$ cat src/rtl/game_state_ctrl_if.sv
// game_state_ctrl_if: gameplay event inputs and score/state outputs of the game-state controller
interface game_state_ctrl_if;
    logic       start_btn;
    logic       hit_pulse;
    logic       miss_pulse;
    logic       frame_tick;
    logic [4:0] points;
    logic [1:0] lives;
    logic       playing;
    logic       game_over;
    logic       game_won;
    modport master (
        output start_btn, hit_pulse, miss_pulse, frame_tick,
        input  points, lives, playing, game_over, game_won
    );
    modport slave (
        input  start_btn, hit_pulse, miss_pulse, frame_tick,
        output points, lives, playing, game_over, game_won
    );
endinterface

$ cat src/rtl/game_state_ctrl.sv
// game_state_ctrl: IDLE/PLAYING/OVER sequencer tracking score and lives, feeding the game-over overlay
module game_state_ctrl #(
    parameter int unsigned MAX_POINTS       = 31,
    parameter int unsigned START_LIVES      = 3,
    parameter int unsigned OVER_HOLD_FRAMES = 180
) (
    input  logic              clk,
    input  logic              rst,
    game_state_ctrl_if.slave  io_gs
);
    typedef enum logic [1:0] {IDLE = 2'd0, PLAYING = 2'd1, OVER = 2'd2} state_t;

    state_t      r_state, w_state_nx;
    logic        r_start_d;
    logic [4:0]  r_points, w_points_nx;
    logic [1:0]  r_lives, w_lives_nx;
    logic        r_won, w_won_nx;
    logic [9:0]  r_hold, w_hold_nx;
    logic        r_playing, r_game_over;
    logic        w_start_rise, w_win, w_lose;
    logic [4:0]  w_points_inc;
    logic [9:0]  w_hold_inc;

    assign w_start_rise = io_gs.start_btn & ~r_start_d;
    assign w_points_inc = r_points + 5'd1;
    assign w_hold_inc   = r_hold + 10'd1;
    assign w_win        = io_gs.hit_pulse && (w_points_inc == 5'(MAX_POINTS));
    assign w_lose       = io_gs.miss_pulse && (r_lives <= 2'd1);

    always_comb begin
        w_state_nx  = r_state;
        w_points_nx = r_points;
        w_lives_nx  = r_lives;
        w_won_nx    = r_won;
        w_hold_nx   = r_hold;
        case (r_state)
            IDLE: if (w_start_rise) begin
                w_state_nx  = PLAYING;
                w_points_nx = 5'd0;
                w_lives_nx  = 2'(START_LIVES);
                w_won_nx    = 1'b0;
            end
            PLAYING: begin
                w_points_nx = io_gs.hit_pulse ? w_points_inc : r_points;
                w_lives_nx  = (io_gs.miss_pulse && r_lives != 2'd0) ? r_lives - 2'd1 : r_lives;
                // a simultaneous win and loss counts as a win
                if (w_win || w_lose) begin
                    w_state_nx = OVER;
                    w_hold_nx  = 10'd0;
                    w_won_nx   = w_win;
                end
            end
            OVER: if (io_gs.frame_tick) begin
                w_hold_nx  = w_hold_inc;
                w_state_nx = (w_hold_inc == 10'(OVER_HOLD_FRAMES)) ? IDLE : OVER;
            end
            default: w_state_nx = IDLE;
        endcase
    end

    always_ff @(posedge clk) begin
        if (rst) begin
            r_state     <= IDLE;
            r_start_d   <= 1'b0;
            r_points    <= 5'd0;
            r_lives     <= 2'd0;
            r_won       <= 1'b0;
            r_hold      <= 10'd0;
            r_playing   <= 1'b0;
            r_game_over <= 1'b0;
        end else begin
            r_state     <= w_state_nx;
            r_start_d   <= io_gs.start_btn;
            r_points    <= w_points_nx;
            r_lives     <= w_lives_nx;
            r_won       <= w_won_nx;
            r_hold      <= w_hold_nx;
            r_playing   <= (w_state_nx == PLAYING);
            r_game_over <= (w_state_nx == OVER);
        end
    end

    assign io_gs.points    = r_points;
    assign io_gs.lives     = r_lives;
    assign io_gs.playing   = r_playing;
    assign io_gs.game_over = r_game_over;
    assign io_gs.game_won  = r_won;
endmodule

$ cat src/flat_wrapper.sv
// flat-port wrapper written by rule: the top's interface ports become plain ports
module game_state_ctrl_flat 
#(
    parameter int unsigned MAX_POINTS       = 31,
    parameter int unsigned START_LIVES      = 3,
    parameter int unsigned OVER_HOLD_FRAMES = 180
)
  (clk, rst, io_gs_start_btn, io_gs_hit_pulse, io_gs_miss_pulse, io_gs_frame_tick, io_gs_points, io_gs_lives, io_gs_playing, io_gs_game_over, io_gs_game_won);
  game_state_ctrl_if io_gs_i ();
  input  logic clk;
  input  logic rst;
  input wire logic [$bits(io_gs_i.start_btn)-1:0] io_gs_start_btn;
  input wire logic [$bits(io_gs_i.hit_pulse)-1:0] io_gs_hit_pulse;
  input wire logic [$bits(io_gs_i.miss_pulse)-1:0] io_gs_miss_pulse;
  input wire logic [$bits(io_gs_i.frame_tick)-1:0] io_gs_frame_tick;
  output wire logic [$bits(io_gs_i.points)-1:0] io_gs_points;
  output wire logic [$bits(io_gs_i.lives)-1:0] io_gs_lives;
  output wire logic [$bits(io_gs_i.playing)-1:0] io_gs_playing;
  output wire logic [$bits(io_gs_i.game_over)-1:0] io_gs_game_over;
  output wire logic [$bits(io_gs_i.game_won)-1:0] io_gs_game_won;
  assign io_gs_i.start_btn = io_gs_start_btn;
  assign io_gs_i.hit_pulse = io_gs_hit_pulse;
  assign io_gs_i.miss_pulse = io_gs_miss_pulse;
  assign io_gs_i.frame_tick = io_gs_frame_tick;
  assign io_gs_points = io_gs_i.points;
  assign io_gs_lives = io_gs_i.lives;
  assign io_gs_playing = io_gs_i.playing;
  assign io_gs_game_over = io_gs_i.game_over;
  assign io_gs_game_won = io_gs_i.game_won;
  game_state_ctrl #(.MAX_POINTS(MAX_POINTS), .START_LIVES(START_LIVES), .OVER_HOLD_FRAMES(OVER_HOLD_FRAMES)) u_core (.clk(clk), .rst(rst), .io_gs(io_gs_i));
endmodule
$ cat config.mk
export PLATFORM = asap7
export DESIGN_NAME = game_state_ctrl_flat
export DESIGN_NICKNAME = d
export VERILOG_FILES = /design/src/rtl/game_state_ctrl_if.sv /design/src/rtl/game_state_ctrl.sv /design/src/flat_wrapper.sv
export SDC_FILE = /design/constraint.sdc
export NUM_CORES = 1
export LEC_CHECK = 0
export ABC_AREA = 1
export BUFFER_PORTS_ARGS = -buffer_cell BUFx2_ASAP7_75t_R
export CELL_PAD_IN_SITES_DETAIL_PLACEMENT = 0
export CELL_PAD_IN_SITES_GLOBAL_PLACEMENT = 1
export CORE_UTILIZATION = 46
export CORNER = BC
export CTS_CLUSTER_DIAMETER = 25
export CTS_CLUSTER_SIZE = 16
export DETAILED_ROUTE_END_ITERATION = 10
export PLACE_DENSITY = 0.88
export SYNTH_ARGS = -nofsm -noshare
export SYNTH_HDL_FRONTEND = slang
export SYNTH_SLANG_ARGS = --single-unit
$ cat constraint.sdc
# times in ps, capacitances in fF
create_clock -name clk -period 253 [get_ports clk]
set_clock_uncertainty 15 [all_clocks]
set_input_delay 12.65 -clock clk [delete_from_list [all_inputs] [get_ports clk]]
set_output_delay 12.65 -clock clk [all_outputs]
set_load 0.5 [all_outputs]
Yosys cells after proc, flatten, opt, wreduce, memory -nomap -nowiden
Index checks and enable logic that the tools add are counted.

Magnitude comparators: 1. Bitwise logic cells: 2. Equality and inequality tests: 11. Reductions and logical operators: 12. Add/subtract/negate cells: 3. Muxes and demuxes: 17.

Operators with widths (number): 10-bit 2-to-1 mux (2); 10-bit one-hot mux with 2 select lines (1); 2-bit 2-to-1 mux (6); 3-bit AND reduction (4); 10-bit by 1-bit adder with 10-bit output (second input constant) (1); 10-bit by 8-bit == test with 1-bit output (second input constant) (1); 5-bit 2-to-1 mux (2); 5-bit one-hot mux with 2 select lines (1); 2-bit by 1-bit != test with 1-bit output (second input constant) (3); 2-bit one-hot mux with 3 select lines (1); 2-bit nonzero test (3); 5-bit by 1-bit adder with 5-bit output (second input constant) (1); 5-bit == test (second input constant) (1); 2-bit by 1-bit == test with 1-bit output (second input constant) (2); 2-bit == test (second input constant) (2); 2-bit != test (second input constant) (2); 2-bit one-hot mux with 2 select lines (1); 1-bit logical AND (3); 2-bit by 1-bit less-or-equal comparator with 1-bit output (second input constant) (1); 2-bit logical NOT (1); 1-bit 2-to-1 mux (2); 1-bit one-hot mux with 2 select lines (1); 2-bit by 1-bit subtractor with 2-bit output (second input constant) (1); 1-bit AND (1); 2 further kinds (2).

Flip-flop bits (word level): 23. Bits of input ports: 6. Output and inout port bits: 10. Word-level logic and storage cells: 54.

Depth between registers and ports, before layout
Word-level depth: 7. Mapped depth: 9. Depth with buffers taken out: 8.

Least setup slack after synthesis
OpenSTA, ideal clock, no wires.

Kind: register -> register. From: register u_core.r_points[2] (netlist: u_core.io_gs.points[2]). To: register u_core.r_hold[1]. Buffers on the path: 1. Stages on the path, launching flop included: 9. Setup time: 15.4 ps. Required time: 222.6 ps. Path slack: 55.2 ps. Data arrival time: 167.4 ps. Period minus slack after synthesis: 197.8 ps. Path through: DFFHQNx1 > NOR2x2 > NAND2x2 > XOR2x1 > OAI21x1 > AOI21x1 > BUFx6f > OAI21x1 > NOR2x2.

Word-level cells in the longest chain between the ends: 6.

Ends and longest elaborated chain: start: declaration (RTL line game_state_ctrl.sv:15) `logic [4:0] r_points, w_points_nx;`; start signal: assignment (RTL line game_state_ctrl.sv:74) `r_points <= w_points_nx;`; 5-bit by 1-bit adder with 5-bit output (RTL line game_state_ctrl.sv:25) `assign w_points_inc = r_points + 5'd1;`; 5-bit == test (RTL line game_state_ctrl.sv:27) `assign w_win = io_gs.hit_pulse && (w_points_inc == 5'(MAX_POINTS));`; 1-bit logical AND (RTL line game_state_ctrl.sv:27); 1-bit logical OR (RTL line game_state_ctrl.sv:47) `if (w_win || w_lose) begin`; 2-bit by 1-bit != test with 1-bit output (no source line); 3-bit AND reduction (no source line); end signal: assignment (RTL line game_state_ctrl.sv:77) `r_hold <= w_hold_nx;`; end: declaration (RTL line game_state_ctrl.sv:18) `logic [9:0] r_hold, w_hold_nx;`.

No other way between the ends. A chain may end at the register's enable or synchronous reset.

Worst setup path in the final report
From: register u_core.r_points[0] (netlist: u_core.io_gs.points[0]). To: register u_core.r_hold[5].

The elaborated chain is that of the path after synthesis.

==> impl_metrics.tcl <==
set metrics [dict create \
    status "completed" \
    htree_levels 1 \
    fmax_ghz 4.87 \
    vdd_drop_max_uv 2380 \
    start_kind "register" \
    maxCapViolCount 0 \
    grt_max_degree 17 \
    final_cell_mix "BUFx2 (26), INVx1 (23), DFFHQNx1 (21), NOR2x1 (19), NAND2x1 (15)" \
    postCtsResizedCells 0 \
    avgViaCountPerCell 5.59 \
    cts_setup_buffers 0 \
    dp_hpwl_um 264 \
    drt-total-wl_um 326 \
    crit_type "register to register" \
    fillers 242 \
    worstSkewPairLatency_ps 35 \
    max_slew_margin_pct 71.7 \
    grt_overflow_total 0 \
    synth_nets 175 \
    cts_tree "built" \
    yosys_warnings 1 \
    wl_m4_um 12 \
    ys_top_cells_by_area "DFFHQNx1 (29%), NOR2x1 (8.0%), NOR2x2 (7.7%)" \
    fin_util_pct 54.9 \
    syn_avg_cell_area_sq_um 0.123 \
    initial_utilization_pct 48.0 \
    cp_max_fo 16 \
    cts.reportedPaths.clkPinSlew_ps 28 \
    cts_sinks 21 \
    n_antenna_cell 0 \
    final_hold_viol_count 0 \
    critPathCaptureType "register" \
    clock_tree.root_cell "BUFx2" \
    die_h_um 8.73 \
    place_inst 229 \
    wl_m3_um 172 \
    netlist.area_leader.share_pct 29.4 \
    rows 24 \
    grt_use_total_pct 5.80 \
    cp.required_ps 265 \
    synth_seq_cells 21 \
    gp_congestion 0.507 \
    drt_first_pass_iters 2 \
    drt_iter0_drc 17 \
    hp-class "input pin to register" \
    vias 1341 \
    stdcell_count 240 \
    total_leakage_power_nw 14.3 \
    die_x_um 8.73 \
    wl_per_cell_um 1.36 \
    areaGrowthSynthToFinish_pct 14.4 \
    cts_inserted_buffers 3 \
    grt_pass1_wl_um 571 \
    syn_area_sq_um 20.8 \
    final_common_cell "BUFx2" \
    io_buffers 15 \
    power.density_nw_per_um2 11200 \
    drt-m2-wl_um 130 \
    syn_inst 169 \
    drc 0 \
    grt_pass1_vias 1356 \
    ant_nets 0 \
    synth_seq_area_share_pct 29.4 \
    nets 199 \
    yosysTopAreaCell "DFFHQNx1" \
    dieArea_sq_um 76.2 \
    synth_cell_types 28 \
    period_needed_ps 205 \
    drive_gt1_share_pct 39.1 \
    worst_pin_slew_ps 90.4 \
    period_share_pct 81.1 \
    core_sq_um 43.4 \
    rsz0062_at_grt "no" \
    setup_viol 0 \
    cp.arrival_ps 217 \
    fin_tns_setup_ps 0 \
    drv_slew 0 \
    cts_buffer_depth 2 \
    holdWs_ps 0.510 \
    io_pins 16 \
]
[worst max-delay path, cell delays in order, from the launching register on]
cell,delay [ps]
DFFHQNx1,55
NOR2x2,15
NAND2x2,10
XOR2x1,19
OAI21x1,14
AOI21x1,8
BUFx3,26
AND2x2,24
NOR2x2,7
[cell usage after synthesis (all sizes together)]
master,n
NOR2,30
INV,25
DFFHQN,21
NAND2,16
AND2,13
OAI21,13
AOI21,11
XOR2,8
OA21,7
AND3,6
AO21,4
BUF,4
AND4,3
NAND3,2
NOR3,2
OR2,2
OA211,1
OR4,1
[through the flow]
step	area, sq um	setup WS (ps)	power [mW]
6_report	23.8	47.8	0.267
5_1_grt	23.8	40.1	0.275
4_1_cts	23.8	48.5	0.269
3_5_place_dp	23.0	47.2	0.210
3_3_place_gp	23.0	48.9	0.209
2_1_floorplan	20.8	55.2	0.201
[cells by family (layout without fill, tap and decap cells)]
| group | Yosys count | count (layout) | share of synthesized area (%) |
|---|---|---|---|
| AO/OA/AOI/OAI | 36 | 36 | 19.1 |
| XOR/XNOR | 8 | 8 | 6.23 |
| flip-flops | 21 | 21 | 29.4 |
| buffers and inverters | 29 | 52 | 7.77 |
| AND/OR/NAND/NOR | 75 | 75 | 37.5 |
[worst paths after layout]
kind / to / cells after the start / slack (ps) / start
worst max-delay path: u_core.r_hold[5] / 8 / 48 / u_core.io_gs.points[0]
worst min register to register: u_core.io_gs.points[3] / 1 / 30 / u_core.io_gs.points[3]
worst min-delay path: u_core.r_hold[6] / 4 / 0.5 / io_gs_frame_tick
worst max register to register: u_core.r_hold[5] / 8 / 48 / u_core.io_gs.points[0]
[layout make-up]
cell class                 count  area [sq um]  area share (%)
tap                           48          1.40            5.88
sequential                    21          6.12            25.7
multi-input combinational    119          13.1            54.9
inverter                      25          1.22            5.14
timing repair buffer          23          1.69            7.10
clock buffer                   4         0.292            1.22
[flip-flops by register name, summed over array words and instances, names as in the netlist]
register	count
u_core.r_hold	10
u_core.io_gs.points	5
u_core.io_gs.lives	2
u_core.io_gs.game_over	1
u_core.io_gs.game_won	1
u_core.r_start_d	1
u_core.r_state	1
[report_power, final]
group	switching (mW)	internal, mW
combinational	0.0367	0.0289
sequential	0.00770	0.134
clock	0.0392	0.0212
[layer usage]
metal / vias up / GRT usage (%) / share of wire, %
M7: - / 0 / 0
M1: 576 / - / -
M5: 0 / 2.13 / 2.8
M4: 11 / 1.02 / 3.7
M3: 32 / 12.4 / 53
M2: 722 / 12.4 / 40
M6: 0 / 0 / 0
[what timing repair did]
action	4_1_cts	5_1_grt
hold buffers	7	0
hold endpoints to repair	10	0
endpoints found under the setup margin	0	0
Note: power is estimated with default switching activity, not from simulation.
